==> config.mk <==
export PLATFORM = asap7
export DESIGN_NAME = wb_scoreboard_arbiter
export DESIGN_NICKNAME = d
export VERILOG_FILES = /design/src/rtl/cpu_pkg.sv /design/src/rtl/reg_scoreboard.sv /design/src/rtl/wb_scoreboard_arbiter.sv
export SDC_FILE = /design/constraint.sdc
export NUM_CORES = 1
export LEC_CHECK = 0
export ABC_CLOCK_PERIOD_IN_PS = 490
export BUFFER_PORTS_ARGS = -buffer_cell BUFx4_ASAP7_75t_R
export CORE_ASPECT_RATIO = 1.5
export CORE_MARGIN = 3
export CORE_UTILIZATION = 59
export CORNER = BC
export DETAILED_ROUTE_END_ITERATION = 7
export PLACE_DENSITY = 0.88
export SLEW_MARGIN = 25
export SYNTH_ARGS = -nofsm -noshare
export SYNTH_HDL_FRONTEND = slang
export SYNTH_SLANG_ARGS = --single-unit
==> constraint.sdc <==
# times in ps, capacitances in fF
create_clock -name clk -period 490 [get_ports clk]
set_clock_uncertainty 5 [all_clocks]
set_input_delay 49 -clock clk [delete_from_list [all_inputs] [get_ports clk]]
set_output_delay 49 -clock clk [all_outputs]
set_load 1 [all_outputs]
==> src/rtl/cpu_pkg.sv <==
// Shared CPU definitions: datapath widths, write-back source
// identifiers and the result bundle carried from execute to write-back.
package cpu_pkg;

    localparam int XLEN       = 32;
    localparam int NREGS      = 32;
    localparam int REG_ADDR_W = 5;

    typedef enum logic {
        WB_ALU = 1'b0,
        WB_MEM = 1'b1
    } wb_src_e;

    typedef struct packed {
        logic [REG_ADDR_W-1:0] rd;
        logic [XLEN-1:0]       data;
    } wb_req_t;

endpackage

==> src/rtl/reg_scoreboard.sv <==
// Pending-write scoreboard: one bit per architectural register,
// set on issue, cleared on write-back, with combinational busy lookups.
module reg_scoreboard
    import cpu_pkg::*;
(
    input  logic                  clk,
    input  logic                  rst,
    input  logic                  set_en_i,
    input  logic [REG_ADDR_W-1:0] set_addr_i,
    input  logic                  clr_en_i,
    input  logic [REG_ADDR_W-1:0] clr_addr_i,
    input  logic [REG_ADDR_W-1:0] rs1_addr_i,
    input  logic [REG_ADDR_W-1:0] rs2_addr_i,
    input  logic [REG_ADDR_W-1:0] chk_addr_i,
    output logic                  rs1_busy_o,
    output logic                  rs2_busy_o,
    output logic                  chk_busy_o
);

    logic [NREGS-1:0] pending_q;
    logic [NREGS-1:0] pending_d;

    always_comb begin
        pending_d = pending_q;
        if (clr_en_i) begin
            pending_d[clr_addr_i] = 1'b0;
        end
        if (set_en_i && set_addr_i != '0) begin
            pending_d[set_addr_i] = 1'b1;
        end
        // x0 is never a real destination
        pending_d[0] = 1'b0;
    end

    always_ff @(posedge clk or posedge rst) begin
        if (rst) begin
            pending_q <= '0;
        end else begin
            pending_q <= pending_d;
        end
    end

    assign rs1_busy_o = pending_q[rs1_addr_i];
    assign rs2_busy_o = pending_q[rs2_addr_i];
    assign chk_busy_o = pending_q[chk_addr_i];

endmodule

==> src/rtl/wb_scoreboard_arbiter.sv <==
// Write-back controller: round-robin ALU/load arbitration onto the single
// register-file write port, registered output stage, hazard scoreboard.
module wb_scoreboard_arbiter
    import cpu_pkg::*;
(
    input  logic                  clk,
    input  logic                  rst,
    input  logic                  issue_valid,
    input  logic [REG_ADDR_W-1:0] issue_rd,
    output logic                  issue_ready,
    input  logic [REG_ADDR_W-1:0] rs1_addr,
    input  logic [REG_ADDR_W-1:0] rs2_addr,
    output logic                  rs1_busy,
    output logic                  rs2_busy,
    input  logic                  alu_valid,
    input  logic [REG_ADDR_W-1:0] alu_rd,
    input  logic [XLEN-1:0]       alu_data,
    output logic                  alu_ready,
    input  logic                  mem_valid,
    input  logic [REG_ADDR_W-1:0] mem_rd,
    input  logic [XLEN-1:0]       mem_data,
    output logic                  mem_ready,
    output logic                  rf_write_enable,
    output logic [REG_ADDR_W-1:0] rf_write_reg,
    output logic [XLEN-1:0]       rf_write_data
);

    wb_src_e               prio_q, prio_d;
    logic                  we_q, we_d;
    logic [REG_ADDR_W-1:0] wreg_q, wreg_d;
    logic [XLEN-1:0]       wdata_q, wdata_d;

    wb_req_t alu_req, mem_req, sel_req;
    logic    gnt_alu, gnt_mem;
    logic    rd_busy, set_en;

    assign alu_req = '{rd: alu_rd, data: alu_data};
    assign mem_req = '{rd: mem_rd, data: mem_data};

    // mem wins a tie only when it holds priority
    assign gnt_mem = mem_valid && (!alu_valid || prio_q == WB_MEM);
    assign gnt_alu = alu_valid && !gnt_mem;

    assign alu_ready = gnt_alu;
    assign mem_ready = gnt_mem;

    always_comb begin
        prio_d  = prio_q;
        sel_req = alu_req;
        we_d    = 1'b0;
        wreg_d  = wreg_q;
        wdata_d = wdata_q;
        if (gnt_mem) begin
            prio_d  = WB_ALU;
            sel_req = mem_req;
        end else if (gnt_alu) begin
            prio_d  = WB_MEM;
        end
        if (gnt_mem || gnt_alu) begin
            we_d    = sel_req.rd != '0;
            wreg_d  = sel_req.rd;
            wdata_d = sel_req.data;
        end
    end

    always_ff @(posedge clk or posedge rst) begin
        if (rst) begin
            prio_q  <= WB_MEM;
            we_q    <= 1'b0;
            wreg_q  <= '0;
            wdata_q <= '0;
        end else begin
            prio_q  <= prio_d;
            we_q    <= we_d;
            wreg_q  <= wreg_d;
            wdata_q <= wdata_d;
        end
    end

    assign rf_write_enable = we_q;
    assign rf_write_reg    = wreg_q;
    assign rf_write_data   = wdata_q;

    // A pending destination blocks issue (WAW); x0 never does
    assign issue_ready = !rd_busy || issue_rd == '0;
    assign set_en      = issue_valid && issue_ready;

    reg_scoreboard u_sb (
        .clk        (clk),
        .rst        (rst),
        .set_en_i   (set_en),
        .set_addr_i (issue_rd),
        .clr_en_i   (we_q),
        .clr_addr_i (wreg_q),
        .rs1_addr_i (rs1_addr),
        .rs2_addr_i (rs2_addr),
        .chk_addr_i (issue_rd),
        .rs1_busy_o (rs1_busy),
        .rs2_busy_o (rs2_busy),
        .chk_busy_o (rd_busy)
    );

endmodule

==> run summary, run 1 <==
Outcome: finished clean
Synth warn: 1
RSZ-0062 raised after global routing: no
# DRC: 0
Worst Setup End Kind: output port
CTS Hold Bufs: 0
DRT antenna net count: 0
Syn_area_per_cell: 0.131 um^2
Worst Tran Pin Value: 179 ps
Most common cell in the synthesized netlist: INVx1
Clock Path Buffers: 2
Post-cts repair resize count: 0
DR WL M4: 356 um
Top cell type's share of synthesized area: 0.391
Top Family by Delay on Critical Path: buffers and inverters
Final instance area: 86.5 um^2
Drt first-iter violations: 216
Clock root cell: BUFx4
CTS tree: done
Area grow syn2layout: 27.7%
Antenna cells: 0
Startpoint Class: flop
Number of global-route vias before repair: 5,370
Pwr Density: 8530 mW/mm^2
Post-CTS setup repair buffer count: 0
HPWL after detailed placement: 1590 um
Area of the multi-input gates: 35.0 um^2
Initial Util: 0.615
Fillers: 559
Width of the die: 14.8 um
Crit path arrival time: 261 ps
Overflow after GRT: 0
CP Class: reg -> out
Max incr delay on CP: 83 ps
Hold Vio Cnt, Final: 0
VDD IR max: 2.52 mV
Seq cells post-synth: 70
Share of cells above drive strength 1: 0.375
Worst setup margin: 175 ps
Fin. max-slew vios: 0
CP bufs+invs: 2
Dpl ws: 189 ps
M2 Wirelength: 448 um
1st-pass router iterations: 4
Slowest CP cell: INVx1
Core area: 110 um^2
Critical path peak fanout: 39
Min Tclk post-route: 315 ps
Rel. slew slack: 0.439
Detailed Route WL: 1950 um
Worst path cell trace: AO21x1 -> INVx1 -> BUFx4
Yosys top cell by area: DFFASRHQNx1
Final setup violation count: 0
Final nets: 796
Syn Inst Count: 517
Worst-path clk slew: 18 ps
Cell variety after synth: 31
M3 routed WL: 983 um
Max cap viols: 0
First-pass GRT wire length: 2910 um
Async set-reset flop share out of synthesis: 1.00
Register area share after synthesis: 0.391
Die area: 282 um^2
Primary FF master, synth: DFFASRHQNx1
DR vias: 5,756
Synth top area cells: DFFASRHQNx1 (39%), OA211x2 (7.4%), AO221x1 (6.9%), NAND2x1 (6.6%), AND3x1 (6.2%)
GR Util All Layers: 0.0824
Wire length per cell: 2.44 um
Non-Filler Instances: 800
Worst hold path class: in -> async
Final Wtd Congestion: 0.622
Largest register FFs: 32
Placed Area: 84.3 um^2
Num rows: 47
Fmax: 3170 MHz
Cts bufs inserted: 9
Post-Synthesis Cell Area: 67.8 um^2
Die H: 19.1 um
Number of vias per cell: 7.20
Worst-Skew Late Latency: 48 ps
Top post-synthesis cells by count: INVx1 (71), DFFASRHQNx1 (70), NAND2x1 (51)
Fin Setup TNS: 0 ps
Seq. cell area: 26.5 um^2
I/O pin count: 137
Crit share post-route: 0.643
IO Port Bufs: 136
Critical Path RT: 436 ps
Clk sink count: 70
Largest net degree at the start of global routing: 71
Post-placement cell count: 783
P_leak: 44.5 nW
H-tree levels: 3
[per-layer routing]
layer | GRT usage | share of wire | up-vias
M7 | 0 | 0 | -
M6 | 0 | 0 | 0
M5 | 0.0421 | 0.083 | 2
M4 | 0.0698 | 0.18 | 109
M3 | 0.172 | 0.50 | 501
M2 | 0.120 | 0.23 | 3027
M1 | - | - | 2117
[path summary, 6_finish.rpt]
path / startpoint / endpoint / slack, ps / depth (start not counted)
worst max-delay path: prio_q$_DFFE_PP1P_ / mem_ready / 175 / 3
worst min-delay path: rst / rf_write_data[24]$_DFFE_PP0P_ / 13 / 2
worst max register to register: prio_q$_DFFE_PP1P_ / rf_write_enable$_DFF_PP0_ / 235 / 5
worst min register to register: u_sb.pending_q[9]$_DFF_PP0_ / u_sb.pending_q[9]$_DFF_PP0_ / 45 / 2
max in group asynchronous: rst / u_sb.pending_q[12]$_DFF_PP0_ / 390 / 4
min in group clk: alu_data[3] / rf_write_data[3]$_DFFE_PP0P_ / 15 / 2
[worst register-to-register path: cells and delay by family (launching register included)]
family,cells,stage delay (ps)
DFF,1,50
AOI/OAI and AO/OA,3,64
buffers and inverters,1,83
and+or+nand+nor,1,40
[cell families after synthesis]
group	after synthesis	share of synthesized area
AND/OR/NAND/NOR	185	0.246
AO/OA/AOI/OAI	157	0.270
other	1	0.000645
buffers and inverters	104	0.0916
flip-flops	70	0.391
[through the flow]
stage                util  hold WS [ps]  power, mW
floorplan               -          42.9      0.512
global placement    0.765          43.9      0.589
detailed placement  0.765          44.8      0.594
CTS                 0.779          14.0      0.736
global route        0.784          11.5      0.760
finish              0.784          13.4      0.738
[report_power, final]
group          switching (mW)  internal (mW)  leakage, nW  total [mW]
logic                   0.133          0.161         35.2       0.294
registers              0.0510          0.248         8.10       0.299
clock network          0.0814         0.0636         1.21       0.145
[layout make-up]
cell class                      instances  share of cell area
Timing Repair Buffer                  138               0.168
Clock inverter                          5             0.00472
Tap cell                               94              0.0317
Inverter                               71              0.0361
Clock buffer                           10              0.0133
Sequential cell                        70               0.307
Tie cell                               70              0.0354
Multi-Input combinational cell        342               0.404
[placed cells by master (no fill, tap or decap), types with 27 or more instances in the layout]
master	count
INVx1	70
AND2x2	45
NAND2x1	51
BUFx4	145
OA211x2	43
AO21x1	27
TIEHIx1	70
AND3x1	48
AO221x1	32
DFFASRHQNx1	70
(Power assumes the default switching activity.)
==> run 2: changes to the inputs <==
Settings changed: ABC_CLOCK_PERIOD_IN_PS 490 to 300, CORE_UTILIZATION 59 to 55, PLACE_DENSITY 0.88 to 0.83.
Clock period 490 ps to 300 ps, I/O delays scaled along.
==> run summary, run 2 (same netlist as run 1, synthesis figures left out) <==
Clk pwr share: 0.205 (+0.009)
Slowest CP cell: DFFASRHQNx1
Most common cell after layout, fill and taps aside: BUFx4
Max cap viols: 0 (unchanged)
Fmax: 3750 MHz
M3 routed WL: 1020 um (+3.6%)
Core area: 119 um^2 (+8.1%)
Wire length per cell: 2.42 um (-0.86%)
Share of cells above drive strength 1: 0.404 (+0.0287)
Worst path cell trace: NAND2x1 -> OA211x2 -> OR3x1 -> AO33x2 -> OR3x1 -> BUFx4
CTS Hold Bufs: 32 (+32)
Hold Vio Cnt, Final: 0 (unchanged)
Comb pwr share: 0.398 (about the same)
CTS tree: done
Pwr Density: 13,900 mW/mm^2 (+63%)
Fin. max-slew vios: 0 (unchanged)
Util after Layout: 0.745 (-0.0391)
Final Wtd Congestion: 0.612 (-1.6%)
Seq pwr share: 0.397 (-0.009)
Worst hold path class: in -> reg
GR Util All Layers: 0.0807 (-0.00164)
RSZ-0062 raised after global routing: no
Reg2reg start: prio_q$_DFFE_PP1P_
Die area: 295 um^2 (+4.6%)
Largest register FFs: 32 (unchanged)
Outcome: finished clean
Final nets: 829 (+4.1%)
Clock Path Buffers: 2 (unchanged)
Num rows: 49 (+4.3%)
Area grow syn2layout: 31.2%
Fin Setup TNS: 0 ps (unchanged)
Width of the die: 15.1 um (+2.1%)
Hold Path Origin: mem_valid
CP startpoint: u_sb.pending_q[11]$_DFF_PP0_
Overflow after GRT: 0 (unchanged)
Final setup violation count: 0 (unchanged)
I/O pin count: 137 (unchanged)
Initial Util: 0.568 (-0.0463)
Cell mode on critical path: OR3x1
Drt first-iter violations: 251 (+16%)
Post-CTS setup repair buffer count: 0 (unchanged)
Cts bufs inserted: 9 (unchanged)
Largest net degree at the start of global routing: 43 (-39%)
Startpoint Class: flop
1st-pass router iterations: 4 (unchanged)
P_int: 0.795 mW (+68%)
Worst hold slack: 3.99 ps (-9.37 ps)
Worst Tran Pin Value: 167 ps (-12.6 ps)
Antenna cells: 0 (unchanged)
First-pass GRT wire length: 3030 um (+4.0%)
Most frequent cells in the layout: BUFx4 (145), INVx1 (70), DFFASRHQNx1 (70), TIEHIx1 (70), NAND2x1 (51)
Sw Pwr: 0.439 mW (+65%)
VDD IR max: 3.53 mV (+40%)
P_leak: 45.8 nW (+2.9%)
Clock root cell: BUFx4
Crit path arrival time: 232 ps (-29 ps)
Post-cts repair resize count: 0 (unchanged)
DRT antenna net count: 0 (unchanged)
M2 Wirelength: 484 um (+8.0%)
HPWL after detailed placement: 1630 um (+2.3%)
Critical Path RT: 265 ps (-171 ps)
Crit share post-route: 0.889
Critical path peak fanout: 4 (-90%)
DR WL M4: 369 um (+3.7%)
DR vias: 5,975 (+3.8%)
IO Port Bufs: 136 (unchanged)
# DRC: 0 (unchanged)
Worst-Skew Late Latency: 47 ps (about the same)
Die H: 19.6 um (+2.5%)
Rel. slew slack: 0.479 (+0.0394)
Worst Setup End Kind: output port
Sw Ratio: 0.356 (-0.00397)
Max incr delay on CP: 60 ps (-23 ps)
Clk sink count: 70 (unchanged)
Min Tclk post-route: 267 ps
Number of global-route vias before repair: 5,693 (+6.0%)
Number of vias per cell: 7.13 (-0.90%)
Detailed Route WL: 2030 um (+3.8%)
CP Class: reg -> out
Worst-path clk slew: 19 ps (about the same)
H-tree levels: 3 (unchanged)
[run 2: layer usage]
metal,share of wire,track usage,vias up
M5,0.076,0.0397,0
M1,-,-,2184
M3,0.50,0.172,473
M2,0.24,0.115,3199
M4,0.18,0.0697,119
M6,0,0,0
M7,0,0,-
[run 2: final timing paths]
kind / slack (ps) / end / cells after the start
max: 33 / rs1_busy / 6
min: 4 / prio_q$_DFFE_PP1P_ / 3
max reg2reg: 77 / rf_write_data[18]$_DFFE_PP0P_ / 5
min reg2reg: 45 / u_sb.pending_q[4]$_DFF_PP0_ / 2
max in group asynchronous: 198 / u_sb.pending_q[16]$_DFF_PP0_ / 3
min in group asynchronous: 10 / rf_write_data[22]$_DFFE_PP0P_ / 2
[run 2: cell type report]
cell class | count | area, um^2
tie cells | 70 | 3.06
repair buffers | 171 | 16.6
well taps | 98 | 2.86
clock buffers | 12 | 1.40
inverters | 71 | 3.12
flip-flops and latches | 70 | 26.5
multi-input cells | 342 | 35.0
fillers | 589 | 30.4
clock inverters | 4 | 0.350
[run 2: worst max-delay path: cells and delay by family (launching register included)]
family          cells  cell delay (ps)
flops               1               60
compound gates      2               56
simple gates        3               50
buf+inv             1               19
[run 2: through the flow]
stage                     power, mW  instances  area, um^2  setup slack, ps
after CTS                      1.23        838        88.9             32.6
after detailed placement      0.974        790        84.8             65.7
after floorplan               0.836        586        70.8             80.5
after global placement        0.965        790        84.8             67.9
final                          1.23        838        88.9             33.2
after global routing           1.27        838        88.9             27.3
[run 2: power groups by stage]
stage               clock network (mW)  logic [mW]  registers, mW
CTS                              0.254       0.487          0.489
global placement                     0       0.470          0.495
floorplan                            0       0.349          0.487
detailed placement                   0       0.476          0.498
global route                     0.264       0.509          0.494
finish                           0.254       0.491          0.490
==> run 3: changes to the inputs <==
Settings changed: GPL_TIMING_DRIVEN set to 0, PLACE_DENSITY 0.83 to 0.92.
==> run summary, run 3 (same netlist as run 1, synthesis figures left out) <==
Reg2reg start: prio_q$_DFFE_PP1P_
1st-pass router iterations: 4 (unchanged)
# DRC: 0 (unchanged)
Die area: 295 um^2 (unchanged)
Most frequent cells in the layout: BUFx4 (141), INVx1 (70), DFFASRHQNx1 (70), TIEHIx1 (70), BUFx2 (52)
First-pass GRT wire length: 3320 um (+9.6%)
Slowest CP cell: DFFASRHQNx1
Largest net degree at the start of global routing: 29 (-33%)
Clock root cell: BUFx4
Clock Path Buffers: 2 (unchanged)
CP Class: reg -> out
HPWL after detailed placement: 1730 um (+6.4%)
Final nets: 858 (+3.5%)
Max cap viols: 0 (unchanged)
Cell mode on critical path: AND4x2
Max incr delay on CP: 58 ps (-2 ps)
Min Tclk post-route: 274 ps (+7.22 ps)
Worst path cell trace: NAND2x1 -> OA211x2 -> OAI21x1 -> AND4x2 -> AND4x2 -> BUFx4
Worst Setup End Kind: output port
Share of cells above drive strength 1: 0.426 (+0.0217)
Area grow syn2layout: 35.8%
Clk sink count: 70 (unchanged)
I/O pin count: 137 (unchanged)
Crit path arrival time: 239 ps (+7 ps)
Hold path endpoint: prio_q$_DFFE_PP1P_
Crit share post-route: 0.913 (+0.0241)
Worst setup margin: 26.0 ps (-7.22 ps)
Worst R2R Setup Slack: 99 ps (+22 ps)
Dpl ws: 61.2 ps (-4.51 ps)
Hold Vio Cnt, Final: 0 (unchanged)
CTS tree: done
Worst-case reg-to-reg path depth: 6 (+1)
Post-CTS setup repair buffer count: 0 (unchanged)
Post-cts repair resize count: 0 (unchanged)
Critical Path RT: 265 ps (about the same)
Util after Layout: 0.772 (+0.0265)
Fin Setup TNS: 0 ps (unchanged)
Pwr Density: 13,900 mW/mm^2 (-0.19%)
H-tree levels: 3 (unchanged)
Wire length per cell: 2.57 um (+6.3%)
Worst-Skew Late Latency: 47 ps (about the same)
Core area: 119 um^2 (unchanged)
Overflow after GRT: 0 (unchanged)
Final setup violation count: 0 (unchanged)
Outcome: finished clean
Largest register FFs: 32 (unchanged)
Worst-path clk slew: 16 ps (-2 ps)
Fmax: 3650 MHz (-2.6%)
RSZ-0062 raised after global routing: no
Number of global-route vias before repair: 5,950 (+4.5%)
Worst Tran Pin Value: 72.4 ps (-94.4 ps)
Cts bufs inserted: 9 (unchanged)
IO Port Bufs: 132 (-2.9%)
Drt first-iter violations: 241 (-4.0%)
Top Family by Delay on Critical Path: simple AND/OR/NAND/NOR gates
CP bufs+invs: 1 (unchanged)
P_leak: 48.4 nW (+5.7%)
DRT antenna net count: 0 (unchanged)
Initial Util: 0.568 (unchanged)
M2 Wirelength: 525 um (+8.5%)
DR WL M4: 443 um (+20%)
Fin. max-slew vios: 0 (unchanged)
M3 routed WL: 1170 um (+15%)
GR Util All Layers: 0.0887 (+0.00800)
Antenna cells: 0 (unchanged)
Final Wtd Congestion: 0.608 (-0.57%)
Width of the die: 15.1 um (unchanged)
Number of vias per cell: 7.23 (+1.4%)
Startpoint Class: flop
Hold Crit Depth: 3 (unchanged)
Critical path peak fanout: 8 (+4)
Num rows: 49 (unchanged)
Fillers: 522 (-11%)
Worst hold path class: in -> reg
Most common cell after layout, fill and taps aside: BUFx4
Rel. slew slack: 0.774 (+0.295)
Hold Path Origin: mem_valid
VDD IR max: 4.42 mV (+25%)
DR vias: 6,258 (+4.7%)
Detailed Route WL: 2230 um (+9.9%)
Die H: 19.6 um (unchanged)
Crit Reg-Reg Endpoint: rf_write_data[9]$_DFFE_PP0P_
run 3: report_power, final:
part	internal [mW]	switching [mW]	leakage (nW)
registers	0.406	0.0825	8.10
clock network	0.149	0.125	1.54
logic	0.280	0.232	38.7
total	0.836	0.440	48.4
run 3: how the worst max path moves through the flow:
stage                         endpoint                          from  cells past startpoint  slack, ps
CTS                        issue_ready  u_sb.pending_q[11]$_DFF_PP0_                      6         25
global placement    prio_q$_DFFE_PP1P_                           rst                      2         24
floorplan           prio_q$_DFFE_PP1P_                           rst                      1         81
global route               issue_ready  u_sb.pending_q[11]$_DFF_PP0_                      6         21
detailed placement         issue_ready                   issue_rd[0]                      7         61
finish                     issue_ready  u_sb.pending_q[11]$_DFF_PP0_                      6         26
run 3: area by class of cell:
type | instances | area [um^2] | area share
plain buffers | 33 | 3.11 | 0.0337
clock buffers | 13 | 1.74 | 0.0188
clock inverters | 2 | 0.146 | 0.00158
inverters | 71 | 3.12 | 0.0339
multi-input cells | 342 | 35.0 | 0.380
flip-flops and latches | 70 | 26.5 | 0.288
well taps | 98 | 2.86 | 0.0310
tie cells | 70 | 3.06 | 0.0332
repair buffers | 167 | 16.5 | 0.179
run 3: metrics by stage:
| step | total power, mW | area [um^2] | std cells | hold WS (ps) |
|---|---|---|---|---|
| floorplan | 0.836 | 70.8 | 586 | 30.2 |
| global placement | 0.971 | 87.1 | 816 | 44.0 |
| detailed placement | 0.988 | 87.8 | 818 | 44.9 |
| CTS | 1.26 | 92.1 | 866 | 3.01 |
| global route | 1.31 | 92.1 | 866 | 1.85 |
| finish | 1.28 | 92.1 | 866 | 3.53 |
run 3: worst register-to-register path, delay by kind of cell (launching register included):
family	cells	stage delay, ps
buf+inv	3	63
compound gates	2	52
flops	1	49
simple gates	1	18
run 3: routing by layer:
layer | vias to the layer above | share of wire | track usage
M5 | 0 | 0.038 | 0.0241
M6 | 0 | 0 | 0
M2 | 3375 | 0.24 | 0.127
M7 | - | 0 | 0
M3 | 564 | 0.53 | 0.199
M4 | 78 | 0.20 | 0.0823
M1 | 2241 | - | -
run 3: timing repair:
action / 4_1_cts / 5_1_grt
hold endpoints to repair: 51 / 0
hold buffers: 33 / 0
endpoints found under the setup margin: 0 / 0
